### config.mk
export PLATFORM = asap7
export DESIGN_NAME = fsk_rx_controller_flat
export DESIGN_NICKNAME = d
export VERILOG_FILES = /design/src/rtl/fsk_rx_controller_if.sv /design/src/rtl/fsk_rx_controller.sv /design/src/flat_wrapper.sv
export SDC_FILE = /design/constraint.sdc
export NUM_CORES = 1
export LEC_CHECK = 0
export BUFFER_PORTS_ARGS = -buffer_cell BUFx2_ASAP7_75t_R
export CAP_MARGIN = 20
export CORE_ASPECT_RATIO = 1.2
export CORE_MARGIN = 2
export CORE_UTILIZATION = 35
export CORNER = BC
export CTS_CLUSTER_SIZE = 30
export DETAILED_ROUTE_END_ITERATION = 16
export GPL_ROUTABILITY_DRIVEN = 0
export PLACE_DENSITY_LB_ADDON = 0.08
export SLEW_MARGIN = 20
export SYNTH_ARGS = -nofsm -noshare
export SYNTH_HDL_FRONTEND = slang
export SYNTH_SLANG_ARGS = --single-unit
### constraint.sdc
# times in ps, capacitances in fF
create_clock -name clk -period 480 [get_ports clk]
set_clock_uncertainty 20 [all_clocks]
set_input_delay 96 -clock clk [delete_from_list [all_inputs] [get_ports clk]]
set_output_delay 96 -clock clk [all_outputs]
set_load 0.5 [all_outputs]
### src/rtl/fsk_rx_controller_if.sv
// Signal bundle between the FSK receive controller, its demodulator and the byte consumer.
// The slave modport is the controller's view; master is the environment driving it.
interface fsk_rx_controller_if;
    logic       start_i;
    logic       abort_i;
    logic       demod_rst_o;
    logic       demod_bit_i;
    logic [7:0] data_o;
    logic       data_valid_o;
    logic       data_ready_i;
    logic       busy_o;
    logic       frame_done_o;
    logic       timeout_o;
    logic       overrun_o;

    modport slave (
        input  start_i, abort_i, demod_bit_i, data_ready_i,
        output demod_rst_o, data_o, data_valid_o, busy_o, frame_done_o, timeout_o, overrun_o
    );

    modport master (
        output start_i, abort_i, demod_bit_i, data_ready_i,
        input  demod_rst_o, data_o, data_valid_o, busy_o, frame_done_o, timeout_o, overrun_o
    );
endinterface

### src/rtl/fsk_rx_controller.sv
// Receive-frame sequencer for the FSK demodulator: clear/align, slot timing recovery,
// sync-word hunt, MSB-first payload assembly and valid/ready byte delivery.
module fsk_rx_controller #(
    parameter int unsigned       SLOT_CLKS     = 16,
    parameter int unsigned       SYNC_W        = 8,
    parameter logic [SYNC_W-1:0] SYNC_WORD     = 8'hA5,
    parameter int unsigned       PAYLOAD_BYTES = 4,
    parameter int unsigned       HUNT_TIMEOUT  = 64
) (
    input  logic               clk,
    input  logic               rst_n,
    fsk_rx_controller_if.slave bus
);
    localparam int unsigned SCW = (SLOT_CLKS > 1) ? $clog2(SLOT_CLKS) : 1;

    localparam logic [1:0] ST_IDLE    = 2'd0;
    localparam logic [1:0] ST_ALIGN   = 2'd1;
    localparam logic [1:0] ST_HUNT    = 2'd2;
    localparam logic [1:0] ST_PAYLOAD = 2'd3;

    logic [1:0]        state_q, state_d;
    logic [SCW-1:0]    slot_cnt_q, slot_cnt_d;
    logic              first_q, first_d;
    logic [SYNC_W-1:0] sync_q, sync_d;
    logic [9:0]        hunt_cnt_q, hunt_cnt_d;
    logic [2:0]        bit_cnt_q, bit_cnt_d;
    logic [7:0]        byte_cnt_q, byte_cnt_d;
    logic [7:0]        byte_q, byte_d;
    logic [7:0]        data_q, data_d;
    logic              data_valid_q, data_valid_d;
    logic              demod_rst_q, demod_rst_d;
    logic              busy_q, busy_d;
    logic              frame_done_q, frame_done_d;
    logic              timeout_q, timeout_d;
    logic              overrun_q, overrun_d;

    logic              slot_done_s;
    logic [SYNC_W-1:0] sync_next_s;
    logic [7:0]        byte_next_s;

    // Slot boundary detection and the shifted-in candidates for sync and payload.
    always_comb begin
        slot_done_s = ((state_q == ST_HUNT) || (state_q == ST_PAYLOAD)) &&
                      (slot_cnt_q == '0) && !first_q;
        sync_next_s = {sync_q[SYNC_W-2:0], bus.demod_bit_i};
        byte_next_s = {byte_q[6:0], bus.demod_bit_i};
    end

    // Next-state logic for the frame sequencer and its outputs.
    always_comb begin
        state_d      = state_q;
        first_d      = 1'b0;
        sync_d       = sync_q;
        hunt_cnt_d   = hunt_cnt_q;
        bit_cnt_d    = bit_cnt_q;
        byte_cnt_d   = byte_cnt_q;
        byte_d       = byte_q;
        data_d       = data_q;
        overrun_d    = overrun_q;
        frame_done_d = 1'b0;
        timeout_d    = 1'b0;

        if (state_q == ST_ALIGN) begin
            slot_cnt_d = '0;
        end else if (slot_cnt_q == SCW'(SLOT_CLKS - 1)) begin
            slot_cnt_d = '0;
        end else begin
            slot_cnt_d = slot_cnt_q + {{(SCW-1){1'b0}}, 1'b1};
        end

        // Acceptance retires the held byte; a newly completed byte below overrides this.
        if (data_valid_q && bus.data_ready_i) begin
            data_valid_d = 1'b0;
        end else begin
            data_valid_d = data_valid_q;
        end

        if (bus.abort_i) begin
            state_d = ST_IDLE;
        end else begin
            case (state_q)
                ST_IDLE: begin
                    if (bus.start_i) begin
                        state_d    = ST_ALIGN;
                        overrun_d  = 1'b0;
                        sync_d     = '0;
                        byte_d     = 8'h00;
                        hunt_cnt_d = 10'd0;
                        bit_cnt_d  = 3'd0;
                        byte_cnt_d = 8'd0;
                    end else begin
                        state_d = ST_IDLE;
                    end
                end
                ST_ALIGN: begin
                    first_d = 1'b1;
                    state_d = ST_HUNT;
                end
                ST_HUNT: begin
                    if (slot_done_s) begin
                        sync_d     = sync_next_s;
                        hunt_cnt_d = hunt_cnt_q + 10'd1;
                        // A match on the last permitted slot takes priority over expiry.
                        if (sync_next_s == SYNC_WORD) begin
                            state_d    = ST_PAYLOAD;
                            bit_cnt_d  = 3'd0;
                            byte_cnt_d = 8'd0;
                        end else if (hunt_cnt_q + 10'd1 == 10'(HUNT_TIMEOUT)) begin
                            timeout_d = 1'b1;
                            state_d   = ST_IDLE;
                        end else begin
                            state_d = ST_HUNT;
                        end
                    end else begin
                        state_d = ST_HUNT;
                    end
                end
                ST_PAYLOAD: begin
                    if (slot_done_s) begin
                        byte_d    = byte_next_s;
                        bit_cnt_d = bit_cnt_q + 3'd1;
                        if (bit_cnt_q == 3'd7) begin
                            if (!data_valid_q || bus.data_ready_i) begin
                                data_d       = byte_next_s;
                                data_valid_d = 1'b1;
                            end else begin
                                overrun_d = 1'b1;
                            end
                            byte_cnt_d = byte_cnt_q + 8'd1;
                            if (byte_cnt_q == 8'(PAYLOAD_BYTES - 1)) begin
                                frame_done_d = 1'b1;
                                state_d      = ST_IDLE;
                            end else begin
                                state_d = ST_PAYLOAD;
                            end
                        end else begin
                            state_d = ST_PAYLOAD;
                        end
                    end else begin
                        state_d = ST_PAYLOAD;
                    end
                end
                default: begin
                    state_d = ST_IDLE;
                end
            endcase
        end

        busy_d      = (state_d != ST_IDLE);
        demod_rst_d = (state_d == ST_IDLE) || (state_d == ST_ALIGN);
    end

    // State and registered outputs, cleared asynchronously to their idle values.
    always_ff @(posedge clk or negedge rst_n) begin
        if (!rst_n) begin
            state_q      <= ST_IDLE;
            slot_cnt_q   <= '0;
            first_q      <= 1'b0;
            sync_q       <= '0;
            hunt_cnt_q   <= 10'd0;
            bit_cnt_q    <= 3'd0;
            byte_cnt_q   <= 8'd0;
            byte_q       <= 8'h00;
            data_q       <= 8'h00;
            data_valid_q <= 1'b0;
            demod_rst_q  <= 1'b1;
            busy_q       <= 1'b0;
            frame_done_q <= 1'b0;
            timeout_q    <= 1'b0;
            overrun_q    <= 1'b0;
        end else begin
            state_q      <= state_d;
            slot_cnt_q   <= slot_cnt_d;
            first_q      <= first_d;
            sync_q       <= sync_d;
            hunt_cnt_q   <= hunt_cnt_d;
            bit_cnt_q    <= bit_cnt_d;
            byte_cnt_q   <= byte_cnt_d;
            byte_q       <= byte_d;
            data_q       <= data_d;
            data_valid_q <= data_valid_d;
            demod_rst_q  <= demod_rst_d;
            busy_q       <= busy_d;
            frame_done_q <= frame_done_d;
            timeout_q    <= timeout_d;
            overrun_q    <= overrun_d;
        end
    end

    assign bus.demod_rst_o  = demod_rst_q;
    assign bus.data_o       = data_q;
    assign bus.data_valid_o = data_valid_q;
    assign bus.busy_o       = busy_q;
    assign bus.frame_done_o = frame_done_q;
    assign bus.timeout_o    = timeout_q;
    assign bus.overrun_o    = overrun_q;
endmodule

### src/flat_wrapper.sv
// flat-port wrapper written by rule: the top's interface ports become plain ports
module fsk_rx_controller_flat 
#(
    parameter int unsigned       SLOT_CLKS     = 16,
    parameter int unsigned       SYNC_W        = 8,
    parameter logic [SYNC_W-1:0] SYNC_WORD     = 8'hA5,
    parameter int unsigned       PAYLOAD_BYTES = 4,
    parameter int unsigned       HUNT_TIMEOUT  = 64
)
  (clk, rst_n, bus_start_i, bus_abort_i, bus_demod_bit_i, bus_data_ready_i, bus_demod_rst_o, bus_data_o, bus_data_valid_o, bus_busy_o, bus_frame_done_o, bus_timeout_o, bus_overrun_o);
  fsk_rx_controller_if bus_i ();
  input  logic clk;
  input  logic rst_n;
  input wire logic [$bits(bus_i.start_i)-1:0] bus_start_i;
  input wire logic [$bits(bus_i.abort_i)-1:0] bus_abort_i;
  input wire logic [$bits(bus_i.demod_bit_i)-1:0] bus_demod_bit_i;
  input wire logic [$bits(bus_i.data_ready_i)-1:0] bus_data_ready_i;
  output wire logic [$bits(bus_i.demod_rst_o)-1:0] bus_demod_rst_o;
  output wire logic [$bits(bus_i.data_o)-1:0] bus_data_o;
  output wire logic [$bits(bus_i.data_valid_o)-1:0] bus_data_valid_o;
  output wire logic [$bits(bus_i.busy_o)-1:0] bus_busy_o;
  output wire logic [$bits(bus_i.frame_done_o)-1:0] bus_frame_done_o;
  output wire logic [$bits(bus_i.timeout_o)-1:0] bus_timeout_o;
  output wire logic [$bits(bus_i.overrun_o)-1:0] bus_overrun_o;
  assign bus_i.start_i = bus_start_i;
  assign bus_i.abort_i = bus_abort_i;
  assign bus_i.demod_bit_i = bus_demod_bit_i;
  assign bus_i.data_ready_i = bus_data_ready_i;
  assign bus_demod_rst_o = bus_i.demod_rst_o;
  assign bus_data_o = bus_i.data_o;
  assign bus_data_valid_o = bus_i.data_valid_o;
  assign bus_busy_o = bus_i.busy_o;
  assign bus_frame_done_o = bus_i.frame_done_o;
  assign bus_timeout_o = bus_i.timeout_o;
  assign bus_overrun_o = bus_i.overrun_o;
  fsk_rx_controller #(.SLOT_CLKS(SLOT_CLKS), .SYNC_W(SYNC_W), .SYNC_WORD(SYNC_WORD), .PAYLOAD_BYTES(PAYLOAD_BYTES), .HUNT_TIMEOUT(HUNT_TIMEOUT)) u_core (.clk(clk), .rst_n(rst_n), .bus(bus_i));
endmodule
==> After elaboration in Yosys (flattened, before gate mapping) <==
Index checks and enable logic that the tools add are counted.
{ "classes": {"muxes": 52, "eq_ne": 15, "addsub": 4, "n_reduce_logical": 21, "n_bitwise": 1} }
{ "ops": {"columns": ["cell", "count"], "rows": [
  ["$mux W8", 5],
  ["$pmux W7 S2", 2],
  ["$pmux W8 S3", 1],
  ["$mux W1", 23],
  ["$mux W10", 2],
  ["$pmux W10 S2", 1],
  ["$mux W2", 7],
  ["$mux W7", 2],
  ["$mux W3", 4],
  ["$reduce_and A6 Y1", 2],
  ["$add A10 B1 Y10 const B", 1],
  ["$eq A10 B7 Y1 const B", 1],
  ["$pmux W3 S3", 1],
  ["$add A8 B1 Y8 const B", 1],
  ["$eq A8 B2 Y1 const B", 1],
  ["$eq A8 B8 Y1 const B", 1],
  ["$mux W4", 2],
  ["$ne A2 B2 Y1 const B", 4],
  ["$pmux W2 S4", 1],
  ["$reduce_and A4 Y1", 2],
  ["$reduce_and A7 Y1", 1],
  ["$reduce_bool A2 Y1", 3],
  ["$reduce_and A5 Y1", 1],
  ["$add A4 B1 Y4 const B", 1],
  ["14 further kinds", 23]
]} }
{ "totals": {"in_bits": 6, "word_cells": 108, "output_inout_bits": 14, "register_bits": 56} }

==> Depth between registers and ports, before layout <==
Gate-level depths: netlist of the first run.
{ "logic_depth": {"ltp_word": 9, "ltp_mapped": 8, "ltp_nobuf": 5} }

==> Worst setup path after synthesis of the first run <==
Ideal clock, no wire load.
{ "synth_path": {"path_kind": "input to register", "startpoint": "in bus_abort_i", "endpoint": "reg u_core.data_q[6] (netlist: u_core.bus.data_o[6])", "path_stages": 7, "t_arrival_ps": 209.4, "t_required_ps": 445.4, "path_buffers": 2, "path_slack_ps": 236.0, "setup_ps": 14.6, "cell_sequence": "INVx1 > AND2x4 > OA211x2 > BUFx6f > BUFx12f > NAND2x1 > OA21x2"} }
{ "synth_via": {"elab_chain_len": 2} }
{ "synth_rtl": {"columns": ["element", "line", "source"], "rows": [
  ["start, declared", "flat_wrapper.sv:15", "input wire logic [$bits(bus_i.abort_i)-1:0] bus_abort_i;"],
  ["$not A1 Y1 (no source line)", null, null],
  ["$reduce_and A5 Y1 (no source line)", null, null],
  ["end signal, assigned", "fsk_rx_controller.sv:180", "data_q <= data_d;"],
  ["end, declared", "fsk_rx_controller.sv:29", "logic [7:0] data_q, data_d;"]
]} }
No other way between the ends.
A chain may end at the register's enable or synchronous reset.

==> Final worst setup path of the first run <==
{ "layout_path": {"startpoint": "reg u_core.state_q[1]", "endpoint": "reg u_core.overrun_q (netlist: u_core.bus.overrun_o)"} }
{ "layout_via": {"elab_chain_len": 6} }
{ "layout_rtl": {"columns": ["element", "line", "source"], "rows": [
  ["start, declared", "fsk_rx_controller.sv:21", "logic [1:0] state_q, state_d;"],
  ["start signal, assigned", "fsk_rx_controller.sv:172", "state_q <= state_d;"],
  ["$eq A2 B2 Y1, on equally long branches", "fsk_rx_controller.sv:43, fsk_rx_controller.sv:81", null],
  ["$logic_or A1 B1 Y1", "fsk_rx_controller.sv:43", "slot_done_s = ((state_q == ST_HUNT) || (state_q == ST_PAYLOAD)) &&"],
  ["$logic_and A1 B1 Y1", "fsk_rx_controller.sv:43", null],
  ["$logic_and A1 B1 Y1", "fsk_rx_controller.sv:44", "(slot_cnt_q == '0) && !first_q;"],
  ["$ne A2 B1 Y1 (no source line)", null, null],
  ["$reduce_and A6 Y1 (no source line)", null, null],
  ["end signal, assigned", "fsk_rx_controller.sv:186", "overrun_q <= overrun_d;"],
  ["end, declared", "fsk_rx_controller.sv:35", "logic overrun_q, overrun_d;"]
]} }
Parallel ways exist; a longest one is shown, timed or not.

==> flow_summary.ini, run 1 <==
[outcome]
status = finished clean

[worst_hold_path]
hold_path.startpoint = u_core.sync_q[6]
hold_path_class = flip-flop to flip-flop

[global_routing]
grtUsageTotal_pct = 4.209
grt_overflow_total = 0
grt_pass1_vias = 2499
grt_max_degree = 57
grt_first_pass_wirelength_microns = 1251

[critical_path]
worstReg2RegStart = u_core.state_q[1]
end_kind = flip-flop
cp.arrival_ps = 258
cp-start-kind = flip-flop
critical_path_class = flip-flop to flip-flop
cp_data_required_time_ps = 493
critPathLaunch = u_core.state_q[1]
cp_max_fo = 12

[detailed_routing]
wire_per_inst_microns = 1.748
drt_first_pass_iters = 4
via_count = 2762
wirelength_microns = 764
antenna_left = 0
routed_via_density = 6.320
drc = 0
drtIter0Drc = 78

[synthesis]
syn_inst = 276
synthDistinctLibCells = 40
synth_async_sr_flop_share_pct = 100.0
synth-main-ff-cell = DFFASRHQNx1
synth_top_area_share_pct = 49.81
ys_warn_count = 1
ys_seq_area_share_pct = 49.81
postSynthAreaPerCell_sq_um = 0.1544
synth_seq_cells = 56
post_synth_main_area_contributors = DFFASRHQNx1 50%, OAI22x1 4.8%, INVx1 3.9%
yosys.area.top_type = DFFASRHQNx1
netlist_area_sq_um = 42.62

[sta]
fmax_ghz = 4.093
tns_ps = 0
fin_crit_sh_pct = 50.90
finalHoldViolCount = 0
slew_viol_final = 0
layout_setup_ws_ps = 235.7
period_minus_slack_ps = 244.3
whs_ps = 19.55
rsz0062_at_grt = false
tightest_slew_ps = 197.4
max_slew_margin_pct = 38.30
setup_viol = 0

[power_and_ir_drop]
p_sw_share_pct = 42.84
combPwrFrac_pct = 35.9
p_seq_share_pct = 42.9
p_sw_uw = 188.9
ir_drop_mv = 2.469
leakage_uw = 0.02115
p_per_area_nw_per_um2 = 9016
pwr-share-clk_pct = 21.3
intPower_uw = 252.0

[job]
cap_violations = 0

[floorplan]
fp.dieW_microns = 14.07
start_util_pct = 35.91
fp-row-count = 44
dieArea_sq_um = 226.4
coreArea_sq_um = 118.7
num_io_pins = 20
die_h_microns = 16.09

[clocking]
h-tree-depth = 2
cts.path.max_buffers = 2
hold_buffers = 0
postCtsSetupBuffers = 0
clock_sinks = 56
cts_tree = done
cts_made_buffers = 5
insertion_delay_ps = 47
cts_root_buffer = BUFx4
clk_pin_slew_ps = 25
cts-resized-gates = 0

[placed_design]
dpl_worst_slack_ps = 210.9
place_area_sq_um = 47.88
port_buffers = 19
dp_hpwl_microns = 554.8

[final_layout]
layout.nets = 354
n_antenna_cell = 0
final_area_sq_um = 48.90
syn_to_final_growth_pct = 14.75
drive_gt1_share_pct = 21.78
final_util_pct = 41.20
-- stage by stage --
| step | cells | power [uW] |
|---|---|---|
| 2_1_floorplan | 331 | 335.3 |
| 3_3_place_gp | 429 | 351.3 |
| 3_5_place_dp | 429 | 351.4 |
| 4_1_cts | 437 | 444.2 |
| 5_1_grt | 437 | 459.9 |
| 6_report | 437 | 440.9 |
-- flip-flops by register name, indices dropped and copies added (netlist names), 2 cells and up --
signal             count
u_core.byte_q          7
u_core.sync_q          7
u_core.hunt_cnt_q     10
u_core.slot_cnt_q      4
u_core.byte_cnt_q      8
u_core.bit_cnt_q       3
u_core.bus.data_o      8
u_core.state_q         2
-- metal layers --
layer	GRT usage (%)	routed length (microns)
M5	1.241	18
M6	0	0
M7	0	0
M3	8.140	378
M4	1.246	40
M2	9.873	326
-- placed cells by master, fill, tap and decap left out, types with 3 or more instances in the layout --
cell type | Yosys | final
AND3x1 | 8 | 8
NOR2x1 | 9 | 9
AND5x1 | 3 | 3
AO21x1 | 13 | 13
AO221x1 | 3 | 3
BUFx4 | 0 | 5
OA21x2 | 15 | 15
OAI22x1 | 14 | 14
OR3x1 | 10 | 10
AND2x2 | 13 | 13
INVx1 | 38 | 38
OA211x2 | 3 | 3
OR5x1 | 5 | 5
DFFASRHQNx1 | 56 | 56
OAI21x1 | 10 | 10
AND4x2 | 4 | 4
BUFx2 | 1 | 19
NAND2x1 | 18 | 18
OR4x1 | 5 | 5
AND4x1 | 14 | 14
TIEHIx1 | 1 | 56
XNOR2x2 | 3 | 3
AOI21x1 | 5 | 5
-- final timing paths --
kind	endpoint	slack, ps	depth (start not counted)
max reg2reg	u_core.bus.overrun_o	236	5
max in group asynchronous	u_core.bus.demod_rst_o	311	1
min in group asynchronous	u_core.bus.data_o[2]	57	1
max	u_core.bus.overrun_o	236	5
min	u_core.sync_q[6]	20	1
min reg2reg	u_core.sync_q[6]	20	1
-- power by group through the flow --
stage                     clock network [uW]  logic [uW]  registers (uW)
after global placement                     0         158             193
after detailed placement                   0         158             193
after floorplan                            0         157             178
after CTS                               96.1         159             189
final                                   93.8         158             189
after global routing                     101         167             192
-- critical path, cell delays in order, from the launching register on --
cell and delay (ps):
DFFASRHQNx1 72, INVx3 23, AND3x2 31, NAND2x1 38, OR4x1 35, NAND2x1 10
-- synth_stat cells, drive strengths merged, types with 2 or more instances --
library cell	instances
AND3	9
AND5	3
OR2	2
OA211	3
OAI21	10
NAND2	18
AO32	2
OAI22	14
DFFASRHQN	56
AO21	13
XNOR2	4
NOR2	10
BUF	9
OR3	11
AO221	3
XOR2	2
AOI21	5
OR5	5
INV	39
AND4	18
OA21	15
AND2	14
OR4	5
-- final cells by class --
cell class	count	area, sq um
inverters	39	1.735
clock buffers	5	0.5103
well taps	88	2.566
multi-input cells	171	18.52
flip-flops and latches	56	21.23
fillers	636	69.78
clock inverters	3	0.5103
tie cells	56	2.449
repair buffers	19	1.385
-- cell families after synthesis --
group | count (synthesis) | synth area share (%)
AND/OR/NAND/NOR | 97 | 22.13
XOR/XNOR | 6 | 2.292
other | 1 | 0.1026
buffers and inverters | 48 | 6.637
flip-flops | 56 | 49.81
AO/OA/AOI/OAI | 68 | 19.02
Power figures use the tool's default switching activity.
==> run 2, diff against run 1 <==
==> constraint.sdc (replaced) <==
# times in ps, capacitances in fF
create_clock -name clk -period 232 [get_ports clk]
set_clock_uncertainty 20 [all_clocks]
set_input_delay 46.4 -clock clk [delete_from_list [all_inputs] [get_ports clk]]
set_output_delay 46.4 -clock clk [all_outputs]
set_load 0.5 [all_outputs]
==> run 2 against run 1 <==
Against the previous run:
- non-clock buffer count increased by 21
- sequential power increased by 93%
- sequential share of layout area down 1.5 points
- critical endpoint is now u_core.bus.data_o[0]
- via count grew 2.9%
- cell count up 4.8%
- largest cell class unchanged
- die area unchanged
- cell area rose by 3.6%
==> flow_summary.ini, run 2 (same netlist as run 1, synthesis figures left out) <==
[clocking]
cts_tree = done
cts_made_buffers = 5
clk_pin_slew_ps = 25
insertion_delay_ps = 46
cts_root_buffer = BUFx4
clock_sinks = 56
postCtsSetupBuffers = 0
h-tree-depth = 2
cts.path.max_buffers = 2

[sta]
tns_ps = 0
slew_viol_final = 0
max_slew_margin_pct = 80.15
setup_viol = 0
finalHoldViolCount = 0
period_minus_slack_ps = 225.3
fin_crit_sh_pct = 97.12
rsz0062_at_grt = false
tightest_slew_ps = 63.52
fmax_ghz = 4.438

[detailed_routing]
antenna_left = 0
via_count = 2843
drt_first_pass_iters = 3
routed_via_density = 6.207
drc = 0
wirelength_microns = 795
drtIter0Drc = 94
wire_per_inst_microns = 1.736

[critical_path]
critical_path.top_delay_family = flip-flops
critical_path_class = flip-flop to flip-flop
end_kind = flip-flop
cp.arrival_ps = 239
crit_path_top_delay_cell = DFFASRHQNx1
cp_max_fo = 16
cp_data_required_time_ps = 246
crit_path_cell_trace = INVx3, AND4x2, OA211x2, OA21x2
cp-start-kind = flip-flop
crit_buf_inv = 1
cp_slowest_stage_delay_ps = 67

[power_and_ir_drop]
ir_drop_mv = 5.537
leakage_uw = 0.02318
p_per_area_nw_per_um2 = 19010

[placed_design]
dp_hpwl_microns = 602.9
place_area_sq_um = 49.37
place_inst = 446
port_buffers = 19

[floorplan]
num_io_pins = 20
start_util_pct = 35.91
fp.dieW_microns = 14.07
die_h_microns = 16.09
dieArea_sq_um = 226.4
coreArea_sq_um = 118.7
fp-row-count = 44

[final_layout]
fin_cells = 458
final_area_sq_um = 50.68
final_util_pct = 42.70
n_antenna_cell = 0
drive_gt1_share_pct = 26.22
largest_register_ffs = 10
largest_register = u_core.hunt_cnt_q
syn_to_final_growth_pct = 18.92
layout_common_cells = 56 x DFFASRHQNx1, 56 x TIEHIx1, 38 x INVx1
layout.nets = 375

[global_routing]
use_m4_pct = 1.088
use_m3_pct = 8.739
grt_pass1_vias = 2568
grt_overflow_total = 0
grt_max_degree = 27
grt_util_m2_pct = 9.434
grt_busiest_layer = M2
grt_first_pass_wirelength_microns = 1256
grtUsageTotal_pct = 4.222

[job]
cap_violations = 0

[outcome]
status = finished clean

[worst_hold_path]
hold_path_class = input pin to asynchronous set/reset pin
run 2: changes by cell type in the layout (fill, tap and decap cells not counted):
cell	change
BUFx2	+4
BUFx3	+17
run 2: final timing paths:
kind / start / end / slack, ps / cells past startpoint
min in group clk: bus_data_ready_i / u_core.bus.overrun_o / 8 / 4
worst max register to register: u_core.state_q[1] / u_core.bus.data_o[0] / 7 / 4
worst min register to register: u_core.sync_q[6] / u_core.sync_q[6] / 19 / 1
worst min-delay path: rst_n / u_core.bus.data_o[3] / 5 / 3
max in group asynchronous: rst_n / u_core.bus.demod_rst_o / 158 / 3
worst max-delay path: u_core.state_q[1] / u_core.bus.data_o[0] / 7 / 4
run 2: layer usage:
layer	share of wire, %	vias to the layer above	routed length (microns)
M2	41	1635	326
M4	5.5	17	44
M3	51	94	407
M7	0	-	0
M5	2.0	0	16
M6	0	0	0
M1	-	1097	-
run 2: metrics by stage:
| stage | power [uW] | hold WS (ps) | setup WS [ps] |
|---|---|---|---|
| floorplan | 693.8 | 0.6083 | 17.39 |
| global placement | 775.1 | 18.53 | 11.67 |
| detailed placement | 777.9 | 18.50 | 10.52 |
| CTS | 971.2 | 4.705 | 9.020 |
| global route | 1002 | 5.186 | 1.329 |
| finish | 963.4 | 5.196 | 6.686 |
run 2: tightest hold or removal path: cells and delay by family:
kind                   cells  cell delay, ps
buffers and inverters      3              50
run 2: what timing repair did:
| item | in CTS | in global routing |
|---|---|---|
| gates resized for setup | 0 | 0 |
| hold buffers | 4 | 0 |
| endpoints found under the hold margin | 14 | 0 |
run 2: power by group:
group          internal, uW  switching (uW)  total, uW  leakage, uW
registers               309            55.5        364      0.00573
logic                   189             216        405       0.0168
clock network          63.4             130        194     0.000621
run 2: final cells by class:
class                           instances  area, sq um
Tie cell                               56        2.449
Inverter                               39        1.735
Sequential cell                        56        21.23
Fill cell                             622        68.00
Multi-Input combinational cell        171        18.52
Clock buffer                            5       0.5103
Tap cell                               88        2.566
Clock inverter                          3       0.5103
Timing Repair Buffer                   40        3.164
==> run 3, diff against run 2 <==
--- a/config.mk
+++ b/config.mk
@@ -5,6 +5,7 @@
 export SDC_FILE = /design/constraint.sdc
 export NUM_CORES = 1
 export LEC_CHECK = 0
+export ABC_AREA = 1
 export BUFFER_PORTS_ARGS = -buffer_cell BUFx2_ASAP7_75t_R
 export CAP_MARGIN = 20
 export CORE_ASPECT_RATIO = 1.2
==> run 3 against run 2 <==
Against the previous run:
- synthesized cell count rose by 12%
- cell area increased by 7.9%
- global-route usage is essentially flat
- critical path type unchanged
==> flow_summary.ini, run 3 <==
[detailed_routing]
via_count = 2854
drc = 0
wirelength_microns = 798
antenna_left = 0
routed_via_density = 5.542
wire_per_inst_microns = 1.550
drt_first_pass_iters = 2
drtIter0Drc = 34

[final_layout]
final_util_pct = 44.09
largest_register_ffs = 10
fin_cells = 515
layout_common_cells = 56 x DFFASRHQNx1, 56 x TIEHIx1, 52 x INVx1
syn_to_final_growth_pct = 22.67
drive_gt1_share_pct = 27.76
layout.nets = 430
largest_register = u_core.hunt_cnt_q
n_antenna_cell = 0

[floorplan]
dieArea_sq_um = 234.0
num_io_pins = 20
fp.dieW_microns = 14.30
start_util_pct = 35.94
fp-row-count = 45
coreArea_sq_um = 124.0
die_h_microns = 16.36

[synthesis]
synth_comb_area_leader = simple AND/OR/NAND/NOR gates
synth_seq_cells = 56
synth_compound_area_share_pct = 16.91
postSynthAreaPerCell_sq_um = 0.1442
yosys.area.top_type = DFFASRHQNx1
ys_seq_area_share_pct = 47.63
synth_async_sr_flop_share_pct = 100.0
synthAdderAreaFrac_pct = 0
ys_top_cells_by_count = 56 x DFFASRHQNx1, 52 x INVx1, 35 x NOR2x1
post_synth_main_area_contributors = DFFASRHQNx1 48%, NOR2x1 6.9%, NAND2x1 5.7%
synthDistinctLibCells = 30
ys_warn_count = 1
yosysMostFrequentCell = DFFASRHQNx1
synth-main-ff-cell = DFFASRHQNx1
synth_xor_xnor_area_share_pct = 2.879
synth_top_area_share_pct = 47.63
netlist_area_sq_um = 44.57
syn_inst = 309
synthSimpleGateAreaFrac_pct = 24.70

[power_and_ir_drop]
leakage_uw = 0.02707
p_per_area_nw_per_um2 = 11260
ir_drop_mv = 4.856

[placed_design]
port_buffers = 19
place_inst = 491
dp_hpwl_microns = 595.4

[sta]
fmax_ghz = 4.449
setup_viol = 0
max_slew_margin_pct = 69.55
fin_crit_sh_pct = 96.87
finalHoldViolCount = 0
period_minus_slack_ps = 224.7
slew_viol_final = 0
tightest_slew_ps = 97.44

[global_routing]
grt_pass1_vias = 2641
grtUsageTotal_pct = 4.242
grt_overflow_total = 0
grt_max_degree = 27
grt_first_pass_wirelength_microns = 1301

[critical_path]
cp.arrival_ps = 239
crit_buf_inv = 3
cp_max_fo = 6
cp_common_cell = NOR2x2
cp-start-kind = flip-flop
crit_path_cell_trace = INVx3, NAND2x2, NOR2x2, NAND2x2, INVx4, AND2x4, NOR2x2, NOR2x2, BUFx4f, NAND2x1, OA21x2
critical_path_class = flip-flop to flip-flop
critical_path.top_delay_family = simple AND/OR/NAND/NOR gates
crit_path_top_delay_cell = DFFASRHQNx1
cp_data_required_time_ps = 246
end_kind = flip-flop
cp_slowest_stage_delay_ps = 53

[job]
cap_violations = 0

[clocking]
insertion_delay_ps = 48
clk_pin_slew_ps = 26
clock_sinks = 56
cts.path.max_buffers = 2
h-tree-depth = 2
cts_root_buffer = BUFx4
cts_tree = done
cts_made_buffers = 5

[outcome]
status = finished clean

[worst_hold_path]
hold_path_class = input pin to asynchronous set/reset pin
[run 3: cell type report]
| class | instances | area [sq um] |
|---|---|---|
| fillers | 679 | 69.33 |
| multi-input cells | 189 | 20.05 |
| well taps | 90 | 2.624 |
| inverters | 57 | 2.610 |
| repair buffers | 59 | 4.899 |
| tie cells | 56 | 2.449 |
| flip-flops and latches | 56 | 21.23 |
| clock inverters | 3 | 0.3062 |
| clock buffers | 5 | 0.5103 |
[run 3: worst register-to-register path: cells and delay by family, from the launching register on]
| family | cells | stage delay [ps] |
|---|---|---|
| AO/OA/AOI/OAI | 1 | 18 |
| buffers and inverters | 3 | 38 |
| flip-flops | 1 | 53 |
| AND/OR/NAND/NOR | 7 | 84 |
[run 3: cells by family (layout without fill, tap and decap cells)]
family / count (synthesis) / in the layout
AND/OR/NAND/NOR: 113 / 113
AO/OA/AOI/OAI: 67 / 68
buffers and inverters: 64 / 124
flip-flops: 56 / 56
XOR/XNOR: 8 / 8
other: 1 / 56
[run 3: final timing paths]
check / start / end / slack [ps] / cells after the start
setup reg to reg: u_core.state_q[1] / u_core.bit_cnt_q[0] / 7 / 11
hold reg to reg: u_core.byte_q[6] / u_core.byte_q[6] / 20 / 1
hold / removal: rst_n / u_core.bus.data_valid_o / 0.05 / 2
max in group asynchronous: rst_n / u_core.slot_cnt_q[0] / 128 / 3
setup / recovery: u_core.state_q[1] / u_core.bit_cnt_q[0] / 7 / 11
min in group clk: bus_demod_bit_i / u_core.bus.data_o[0] / 4 / 3
[run 3: what timing repair did]
action / 4_1_cts / 5_1_grt
hold buffers: 5 / 0
hold endpoints to repair: 27 / 0
resized for setup: 0 / 2
setup endpoints to repair: 0 / 14
setup buffers: 0 / 10
[run 3: metrics by stage]
stage / setup slack, ps / area [sq um] / hold slack [ps] / total power, uW / TNS [ps]
global route: -0.1270 / 54.68 / 1.019 / 641.7 / -0.1270
CTS: 0.7416 / 53.61 / 2.369 / 616.3 / 0
detailed placement: 5.681 / 52.43 / 19.61 / 421.4 / 0
finish: 7.252 / 54.68 / 0.04875 / 615.8 / 0
floorplan: -7.390 / 47.04 / 0.6083 / 377.1 / -25.88
global placement: 6.135 / 52.43 / 19.70 / 421.0 / 0
[run 3: where the power goes]
part           leakage, uW  switching, uW  internal [uW]
clock network     0.000625            130           63.7
registers          0.00573           17.6            245
logic               0.0207           90.1           69.3
total               0.0271            238            378
[run 3: per-layer routing]
metal  GRT usage, %  vias to the layer above  routed length (microns)
M1                -                     1155                        -
M2            10.21                     1610                      357
M7                0                        -                        0
M6                0                        0                        0
M5            1.243                        0                       20
M4            1.269                       20                       38
M3            7.970                       69                      381
